## config.mk

```make
export PLATFORM = ihp-sg13g2
export DESIGN_NAME = seven_seg_scanner
export DESIGN_NICKNAME = d
export VERILOG_FILES = /design/src/rtl/seven_seg_scanner.sv
export SDC_FILE = /design/constraint.sdc
export NUM_CORES = 1
export LEC_CHECK = 0
export BUFFER_PORTS_ARGS = -buffer_cell sg13g2_buf_2
export CORE_MARGIN = 22
export CORE_UTILIZATION = 40
export DETAILED_ROUTE_END_ITERATION = 8
export MAX_ROUTING_LAYER = Metal4
export SLEW_MARGIN = 20
export SYNTH_ARGS = -nofsm -noshare
export SYNTH_HDL_FRONTEND = slang
export SYNTH_SLANG_ARGS = --single-unit
```

## constraint.sdc

```tcl
create_clock -name clk -period 1.62 [get_ports clk]
set_clock_uncertainty 0.05 [all_clocks]
set_input_delay 0.243 -clock clk [delete_from_list [all_inputs] [get_ports clk]]
set_output_delay 0.243 -clock clk [all_outputs]
set_load 0.05 [all_outputs]
```

## src/rtl/seven_seg_scanner.sv

```systemverilog
// Four-digit multiplexed seven-segment scanner with a frame-synchronous display shadow.
// A new word is captured into pending and only promoted to the shown shadow at a frame wrap.
module seven_seg_scanner #(
    parameter int unsigned DIV = 100000
) (
    input  logic        clk,
    input  logic        reset,
    input  logic        en,
    input  logic        load,
    input  logic [15:0] din,
    output logic [3:0]  anode,
    output logic [3:0]  digit,
    output logic        frame_done
);

    localparam int unsigned PW = (DIV > 1) ? $clog2(DIV) : 1;
    localparam logic [PW-1:0] PcntMax = PW'(DIV - 1);

    logic [PW-1:0] pcnt_q, pcnt_d;
    logic [1:0]    idx_q, idx_d;
    logic [15:0]   shadow_q, shadow_d;
    logic [15:0]   pending_q, pending_d;
    logic          pend_q, pend_d;
    logic [3:0]    anode_q, anode_d;
    logic [3:0]    digit_q, digit_d;
    logic          frame_done_q, frame_done_d;
    logic          tick;
    logic          wrap;

    assign tick = en && (pcnt_q == PcntMax);
    assign wrap = tick && (idx_q == 2'd3);

    always_comb begin
        pcnt_d = pcnt_q;
        idx_d  = idx_q;
        if (tick) begin
            pcnt_d = '0;
            idx_d  = idx_q + 2'd1;
        end else if (en) begin
            pcnt_d = pcnt_q + PW'(1);
        end
    end

    // A load on the wrap edge bypasses pending so it shows from the first slot of the new frame.
    always_comb begin
        shadow_d  = shadow_q;
        pending_d = pending_q;
        pend_d    = pend_q;
        if (wrap) begin
            if (load) begin
                shadow_d = din;
                pend_d   = 1'b0;
            end else if (pend_q) begin
                shadow_d = pending_q;
                pend_d   = 1'b0;
            end
        end else if (load) begin
            pending_d = din;
            pend_d    = 1'b1;
        end
    end

    // Outputs are computed from post-edge state so the registers carry no extra lag.
    always_comb begin
        anode_d = 4'b1111;
        digit_d = digit_q;
        if (en) begin
            unique case (idx_d)
                2'd0: begin
                    anode_d = 4'b1110;
                    digit_d = shadow_d[3:0];
                end
                2'd1: begin
                    anode_d = 4'b1101;
                    digit_d = shadow_d[7:4];
                end
                2'd2: begin
                    anode_d = 4'b1011;
                    digit_d = shadow_d[11:8];
                end
                default: begin
                    anode_d = 4'b0111;
                    digit_d = shadow_d[15:12];
                end
            endcase
        end
        frame_done_d = wrap;
    end

    always_ff @(posedge clk) begin
        if (reset) begin
            pcnt_q       <= '0;
            idx_q        <= 2'd0;
            shadow_q     <= 16'h0000;
            pending_q    <= 16'h0000;
            pend_q       <= 1'b0;
            anode_q      <= 4'b1111;
            digit_q      <= 4'h0;
            frame_done_q <= 1'b0;
        end else begin
            pcnt_q       <= pcnt_d;
            idx_q        <= idx_d;
            shadow_q     <= shadow_d;
            pending_q    <= pending_d;
            pend_q       <= pend_d;
            anode_q      <= anode_d;
            digit_q      <= digit_d;
            frame_done_q <= frame_done_d;
        end
    end

    assign anode      = anode_q;
    assign digit      = digit_q;
    assign frame_done = frame_done_q;

endmodule
```

==> results.cfg, run 1 <==
[run_status]
status = complete, but fails checks
violations = fanout limit

[detailed_routing]
drt_iter0_drc = 130
ant_nets = 0
via_per_inst = 5.65
dr_wl_metal4_um = 250
drc = 0
wire_per_inst_um = 22.1
metal3_length_mm = 4.77
wl_mm = 11.1
wl_metal2_mm = 6.07
dr.pass1.iters = 4
vias = 2832

[synthesis]
synth_xor_area_share_pct = 4.75
synth-seq-area-share_pct = 48.9
yosys.area.top_type = dfrbpq_1
postSynthAreaPerCell_um2 = 16.7
synth_top_area_share_pct = 48.9
syn-instance-count = 366
ys_top_cells_by_area = dfrbpq_1 49%, nor2_1 5.5%, nand2_1 4.4%
synth-simple-area-share_pct = 25.2
ys_seq_elements = 61
synth_compound_area_share_pct = 13.4
synth_area_um2 = 6110
ys_warn_count = 1
synthMuxAreaShare_pct = 2.38
synth.distinct_cells = 37
synth-main-ff-cell = dfrbpq_1
synth_comb_area_leader = simple AND/OR/NAND/NOR gates

[power]
power_leakage_nw = 502
powerDensity_nw_per_um2 = 456
total_power_mw = 3.41
sw_frac_of_total_pct = 15.9
vdd_drop_max_v = 0.00525
seqPwrFrac_pct = 60.8
p_switching_mw = 0.544
clkPwrFrac_pct = 34.4
p_int_mw = 2.87
combPwrFrac_pct = 4.8

[floorplanning]
num_io_pins = 29
die_h_um = 168
n_tap_cell = 0
start_util_pct = 40.9
die_x_um = 168
rows = 32
coreArea_um2 = 14900
die_area_um2 = 28100

[timing]
hold_viol_final = 0
drv_fanout = 1
fin_setup_tns_ps = 0
slew_headroom_pct = 90.3
post-route-period-util_pct = 95.3
slew_violations = 0
rsz0062_at_grt = yes
layout_min_cycle_time_ps = 1540
setup_violations = 0
max_freq_ghz = 0.648
worst_pin_slew_ps = 243

[final_layout]
antenna_cells = 0
mostFrequentLayoutCell = tiehi
post-route-util_pct = 50.2
nets = 520
fillCellCount = 872
layout_common_cells = 61 x tiehi, 58 x dfrbpq_1, 46 x nor2_1
drive_gt1_share_pct = 18.2
syn_to_final_growth_pct = 22.6

[worst_hold_path]
min_from = din[1]
hold_class = input port to register

[critical_path]
cpMostUsedCell = buf_8
crit_type = register to register
cpMaxStageDelayCell = nor4_2
worstPathCellList = and4_2, nand3_1, buf_4, nor4_2, buf_2, buf_8, buf_8, nand3b_1, o21ai_1, a221oi_1
crit_arrival_ps = 1680
cpPeakStageDelay_ps = 200
cp-start-kind = register
r2r_setup_slack_ps = 80
startpoint = pcnt_q[2]
crit_buf_inv = 4
path_delay_family = simple AND/OR/NAND/NOR gates
cp-end-kind = register
r2r-start = pcnt_q[2]
path_max_fanout = 8
required_ps = 1760

[placed_design]
hpwl_mm = 8.51
gp_congestion = 0.595
io_buffer_count = 28

[clock_network]
cts_hold_buf = 0
numCtsBuffers = 17
htreeDepth = 4
cts_tree = done
clkTransAtPathRegs_ps = 30
clockRootBuffer = buf_4
cts_sinks = 61
cts_buffer_depth = 2
clk_latency_ps = 330

[global_routing]
grt_usage_pct = 7.86
first_global_vias = 2891
grt_overflow_total = 0
grt_start_max_net_pins = 17
grt_pass1_wl_mm = 18.2
antenna_found_initial = 0

[run]
maxCapViolCount = 0
==> routing by layer <==
layer,up-vias,GRT usage [%],share of wire (%)
Metal1,1531,-,-
Metal2,1263,14.5,55
Metal3,38,8.78,43
Metal4,0,0,2.3
Metal5,-,-,0
==> synthesized netlist by cell type, types with 11 or more instances <==
cell / n
dfrbpq_1: 61
nor2_1: 46
nand2_1: 37
o21ai_1: 29
nand3b_1: 16
a21oi_1: 13
a221oi_1: 13
buf_1: 12
and2_1: 11
xor2_1: 11
==> registers in the layout, summed over array words and instances, names as in the netlist <==
signal      count
pending_q      16
anode           4
shadow_q       16
idx_q           2
digit           4
pcnt_q         17
frame_done      1
pend_q          1
==> what timing repair did <==
| item | in CTS | in global routing |
|---|---|---|
| setup endpoints to repair | 3 | 12 |
| pin swaps | 1 | 5 |
| gates resized for setup | 1 | 10 |
| setup buffers | 2 | 8 |
| cloned | 0 | 0 |
==> cell type report <==
type                            instances  area (µm²)  share of cell area, %
Sequential cell                        61        2990                   40.0
Multi-Input combinational cell        269        2790                   37.3
Timing Repair Buffer                   80         797                   10.6
Tie cell                               61         443                   5.91
Clock buffer                           17         392                   5.23
Inverter                               10        54.4                  0.727
Clock inverter                          3        16.3                  0.218
==> final timing paths <==
kind / to / depth (start not counted)
setup / recovery: shadow_q[12] / 10
setup reg to reg: shadow_q[12] / 10
hold reg to reg: pending_q[5] / 2
hold / removal: pending_q[1] / 3
==> kinds of logic (layout without fill, tap and decap cells) <==
logic type	count (synthesis)	count (layout)
simple gates	167	167
compound gates	74	74
other cells	1	61
xor+xnor	20	20
mux	8	8
flops	61	61
buf+inv	35	110
==> power groups by stage <==
stage | clock [mW] | combinational [mW] | sequential (mW)
2_1_floorplan | 0 | 0.103 | 2.10
3_3_place_gp | 0 | 0.157 | 2.09
3_5_place_dp | 0 | 0.161 | 2.09
4_1_cts | 1.21 | 0.161 | 2.07
5_1_grt | 1.27 | 0.185 | 2.08
6_report | 1.17 | 0.165 | 2.08
==> through the flow <==
stage          std cells  instance area, µm²  setup slack (ps)  hold slack (ps)
2_1_floorplan        426                6540               125              225
3_3_place_gp         470                6930              12.8              238
3_5_place_dp         471                6940              -147              236
4_1_cts              493                7370              10.5             30.6
5_1_grt              501                7490             -15.6             19.1
6_report             501                7490              76.4             47.1
==> worst min-delay path: cells and delay by family <==
| family | cells | cell delay, ps |
|---|---|---|
| compound gates | 1 | 50 |
| buf+inv | 1 | 60 |
| simple gates | 1 | 30 |
No activity file was read; power rests on OpenSTA's default activity.
==> inputs of run 2 (changes only) <==
BUFFER_PORTS_ARGS = -buffer_cell sg13g2_buf_1   (was -buffer_cell sg13g2_buf_2)
==> run 2 against run 1 <==
Effect of this change:
- the run still ends with fanout limit unresolved
- combinational power decreased by 5%
- final cell count fell by 0.80%
- sequential power about the same
- routed wire length shrank 0.22%
- die area did not move
- via count is 1.1% lower
- sequential cell count unchanged
- setup slack improved by 43 ps
- worst hold slack got worse by 11 ps
- critical path depth down 3
- critical path type unchanged
- critical endpoint is now pcnt_q[16]
==> results.cfg, run 2 (synthesis gave the netlist of run 1 again) <==
[run_status]
violations = fanout limit
status = complete, but fails checks

[run]
maxCapViolCount = 0

[placed_design]
io_buffer_count = 28
gp_congestion = 0.600
place_ws_ps = -1.03
hpwl_mm = 8.57

[critical_path]
required_ps = 1780
worstPathCellList = and4_2, buf_1, and4_1, and4_1, nand4_1, xor2_1, nor2_1
cp-end-kind = register
r2r_setup_slack_ps = 120
cpPeakStageDelay_ps = 260
cpMostUsedCell = and4_1
cp-start-kind = register
r2r-start = pcnt_q[0]
path_max_fanout = 6
reg2reg_depth = 7
cpMaxStageDelayCell = and4_1
crit_type = register to register
rr_endpoint = pcnt_q[16]
crit_arrival_ps = 1660

[timing]
fin_setup_tns_ps = 0
slew_headroom_pct = 89.9
hold_viol_final = 0
setup_violations = 0
post-route-period-util_pct = 92.6
worst_pin_slew_ps = 253
max_freq_ghz = 0.666
rsz0062_at_grt = no
drv_fanout = 1
slew_violations = 0
worst_slack_ps = 119
layout_min_cycle_time_ps = 1500

[worst_hold_path]
min_from = din[15]
holdPathEnd = pending_q[15]
whs_path_depth = 3
hold_class = input port to register

[detailed_routing]
dr.pass1.iters = 4
ant_nets = 0
drc = 0
vias = 2800
wl_mm = 11.1
drt_iter0_drc = 150
wire_per_inst_um = 22.3
via_per_inst = 5.63

[final_layout]
mostFrequentLayoutCell = buf_1
drive_gt1_share_pct = 11.3
largest_reg_flops = 17
largest-register = pcnt_q
seqCellArea_um2 = 2990
antenna_cells = 0
layout_common_cells = 64 x buf_1, 61 x tiehi, 60 x dfrbpq_1
top_regs = pcnt_q x17, pending_q x16, shadow_q x16
nets = 516
syn_to_final_growth_pct = 19.9
fillCellCount = 887
multi_input_area_um2 = 2790

[power]
powerDensity_nw_per_um2 = 466
vdd_drop_max_v = 0.00621
power_leakage_nw = 506
total_power_mw = 3.41

[global_routing]
antenna_found_initial = 0
grt_start_max_net_pins = 17
grt_usage_pct = 7.79
first_global_vias = 2878
grt_overflow_total = 0
grt_pass1_wl_mm = 17.8

[clock_network]
cts_buffer_depth = 2
clkTransAtPathRegs_ps = 30
clockRootBuffer = buf_4
cts_tree = done
htreeDepth = 4
cts_sinks = 61
numCtsBuffers = 17
clk_latency_ps = 340

[floorplanning]
coreArea_um2 = 14900
die_x_um = 168
num_io_pins = 29
die_h_um = 168
n_tap_cell = 0
rows = 32
start_util_pct = 40.9
die_area_um2 = 28100
## run 2: through the flow
| stage | instances | hold WS (ps) | area [µm²] | util [%] |
|---|---|---|---|---|
| floorplan | 426 | 225 | 6540 | - |
| finish | 497 | 36.6 | 7320 | 49.1 |
| CTS | 494 | 28.3 | 7290 | 48.8 |
| global route | 497 | 19.2 | 7320 | 49.1 |
| detailed placement | 474 | 240 | 6880 | 46.1 |
| global placement | 474 | 236 | 6880 | 46.1 |
## run 2: cell type report
cell class	instances	area share, %
tie	61	6.05
clock inverter	3	0.223
inverter	10	0.743
clock buffer	17	5.35
timing repair buffer	76	8.65
sequential	61	40.8
multi-input combinational	269	38.1
## run 2: repair_timing
action                     in CTS  in global routing
setup endpoints to repair       0                 12
hold buffers                    0                  0
setup buffers                   0                  3
gates resized for setup         0                  4
## run 2: routing by layer
layer   GRT usage, %  vias to the layer above  wire length [µm]
Metal2          14.3                     1231              5930
Metal5             -                        -                 0
Metal3          8.75                       50              4860
Metal1             -                     1519                 -
Metal4        0.0161                        0               276
## run 2: power breakdown
part	switching, mW	total [mW]	internal [mW]
sequential	0.0122	2.07	2.06
clock	0.429	1.18	0.749
combinational	0.104	0.157	0.0529
total	0.546	3.41	2.86
## run 2: worst max-delay path by stage
stage	startpoint	to	slack (ps)
after floorplan	en	digit[2]	130
after global placement	en	digit[2]	50
after detailed placement	en	shadow_q[11]	-1
after CTS	pcnt_q[0]	shadow_q[11]	30
after global routing	pcnt_q[0]	shadow_q[11]	0.1
final	pcnt_q[0]	pcnt_q[16]	120
## run 2: worst max-delay path: cells and delay by family, from the launching register on
kind | cells | cell delay [ps]
buffers and inverters | 1 | 120
and+or+nand+nor | 5 | 870
xor gates and xnor gates | 1 | 130
DFF | 1 | 220
==> inputs of run 3 (changes only) <==
CAP_MARGIN = 20   (was unset)
CORE_UTILIZATION = 32   (was 40)
CTS_CLUSTER_SIZE = 4   (was unset)
==> run 3 against run 2 <==
Effect of this change:
- the flow still finishes with violations (fanout limit)
- sequential power barely moved
- sequential cell count did not move
- sequential share of layout area barely moved
- die area rose by 18%
- utilization fell by 10 points
- critical path type unchanged
==> results.cfg, run 3 (synthesis gave the netlist of run 1 again) <==
[detailed_routing]
wl_mm = 10.7
vias = 2817
drt_iter0_drc = 161
drc = 0
via_per_inst = 5.68
wire_per_inst_um = 21.6
ant_nets = 0
dr.pass1.iters = 4

[timing]
drv_fanout = 1
fin_setup_tns_ps = 0
layout_min_cycle_time_ps = 1510
hold_viol_final = 0
setup_violations = 0
worst_slack_ps = 114
rsz0062_at_grt = no
max_freq_ghz = 0.664
worst_pin_slew_ps = 234
whs_ps = 44.3
slew_headroom_pct = 90.7
post-route-period-util_pct = 93.0
slew_violations = 0

[final_layout]
syn_to_final_growth_pct = 19.8
post-route-util_pct = 39.0
nets = 515
top_regs = pcnt_q x17, pending_q x16, shadow_q x16
mostFrequentLayoutCell = buf_1
fillCellCount = 1195
layout_common_cells = 62 x buf_1, 61 x dfrbpq_1, 61 x tiehi
drive_gt1_share_pct = 11.3
largest_reg_flops = 17
stdcell_count = 496
antenna_cells = 0
largest-register = pcnt_q

[clock_network]
cts_tree = done
htreeDepth = 4
numCtsBuffers = 17
cts_hold_buf = 0
cts_sinks = 61
clockRootBuffer = buf_4
clkTransAtPathRegs_ps = 30
clk_latency_ps = 330
cts_buffer_depth = 2

[global_routing]
first_global_vias = 2919
grt_start_max_net_pins = 17
antenna_found_initial = 0
grt_usage_pct = 6.48
grt_overflow_total = 0
grt_pass1_wl_mm = 17.6

[floorplanning]
coreArea_um2 = 18700
rows = 36
start_util_pct = 32.6
num_io_pins = 29
die_area_um2 = 33200
die_x_um = 182
die_h_um = 182
n_tap_cell = 0

[placed_design]
gp_congestion = 0.611
dp_cells = 474
hpwl_mm = 8.59
place_ws_ps = 21.5
io_buffer_count = 28

[critical_path]
cp-start-kind = register
crit_arrival_ps = 1660
reg2reg_depth = 10
crit_type = register to register
cp-end-kind = register
required_ps = 1780
path_max_fanout = 8

[run]
maxCapViolCount = 0

[power]
power_leakage_nw = 743
clkPwrFrac_pct = 34.3
combPwrFrac_pct = 4.6
seqPwrFrac_pct = 61.1
p_switching_mw = 0.532
sw_frac_of_total_pct = 15.7
p_int_mw = 2.86
vdd_drop_max_v = 0.00457
powerDensity_nw_per_um2 = 464

[worst_hold_path]
hold_class = input port to register
whs_path_depth = 3

[run_status]
violations = fanout limit
status = complete, but fails checks
[run 3: stage by stage]
stage / area, µm² / power [mW]
4_1_cts: 7300 / 3.43
6_report: 7310 / 3.40
5_1_grt: 7310 / 3.52
3_5_place_dp: 6890 / 2.25
2_1_floorplan: 6540 / 2.20
3_3_place_gp: 6890 / 2.25
[run 3: critical path, cell delays in order, from the launching register on]
cell and delay [ps]:
dfrbpq_1 210, and4_2 200, nand3_1 90, buf_4 110, nor4_2 160, buf_2 160, buf_8 100, buf_1 90
nand3b_1 90, o21ai_1 50, nor3_1 60
[run 3: repair_timing]
action,CTS,global route
gates resized for setup,0,2
setup endpoints to repair,0,10
setup buffers,0,2
[run 3: routing by layer]
metal | part of all wire (%) | track usage (%) | wire (µm) | vias up
Metal1 | - | - | - | 1523
Metal2 | 54 | 11.7 | 5750 | 1229
Metal3 | 43 | 7.48 | 4640 | 65
Metal4 | 3.0 | 0 | 317 | 0
Metal5 | 0 | - | 0 | -
[run 3: final timing paths]
| path | startpoint | end | slack, ps |
|---|---|---|---|
| worst max register to register | pcnt_q[0] | shadow_q[3] | 110 |
| worst max-delay path | pcnt_q[0] | shadow_q[3] | 110 |
| worst min register to register | pending_q[12] | pending_q[12] | 250 |
| worst min-delay path | din[0] | pending_q[0] | 40 |
[run 3: power by group through the flow]
| stage | Clock (mW) | Combinational [mW] | Sequential [mW] |
|---|---|---|---|
| 6_report | 1.16 | 0.158 | 2.07 |
| 5_1_grt | 1.27 | 0.179 | 2.07 |
| 4_1_cts | 1.20 | 0.156 | 2.07 |
| 3_5_place_dp | 0 | 0.156 | 2.09 |
| 3_3_place_gp | 0 | 0.153 | 2.09 |
| 2_1_floorplan | 0 | 0.103 | 2.10 |
[run 3: layout make-up]
type / count / area [µm²] / area share, %
tie cells: 61 / 443 / 6.05
repair buffers: 75 / 628 / 8.58
multi-input cells: 269 / 2790 / 38.2
clock buffers: 17 / 392 / 5.36
clock inverters: 3 / 16.3 / 0.223
flip-flops and latches: 61 / 2990 / 40.9
inverters: 10 / 54.4 / 0.744
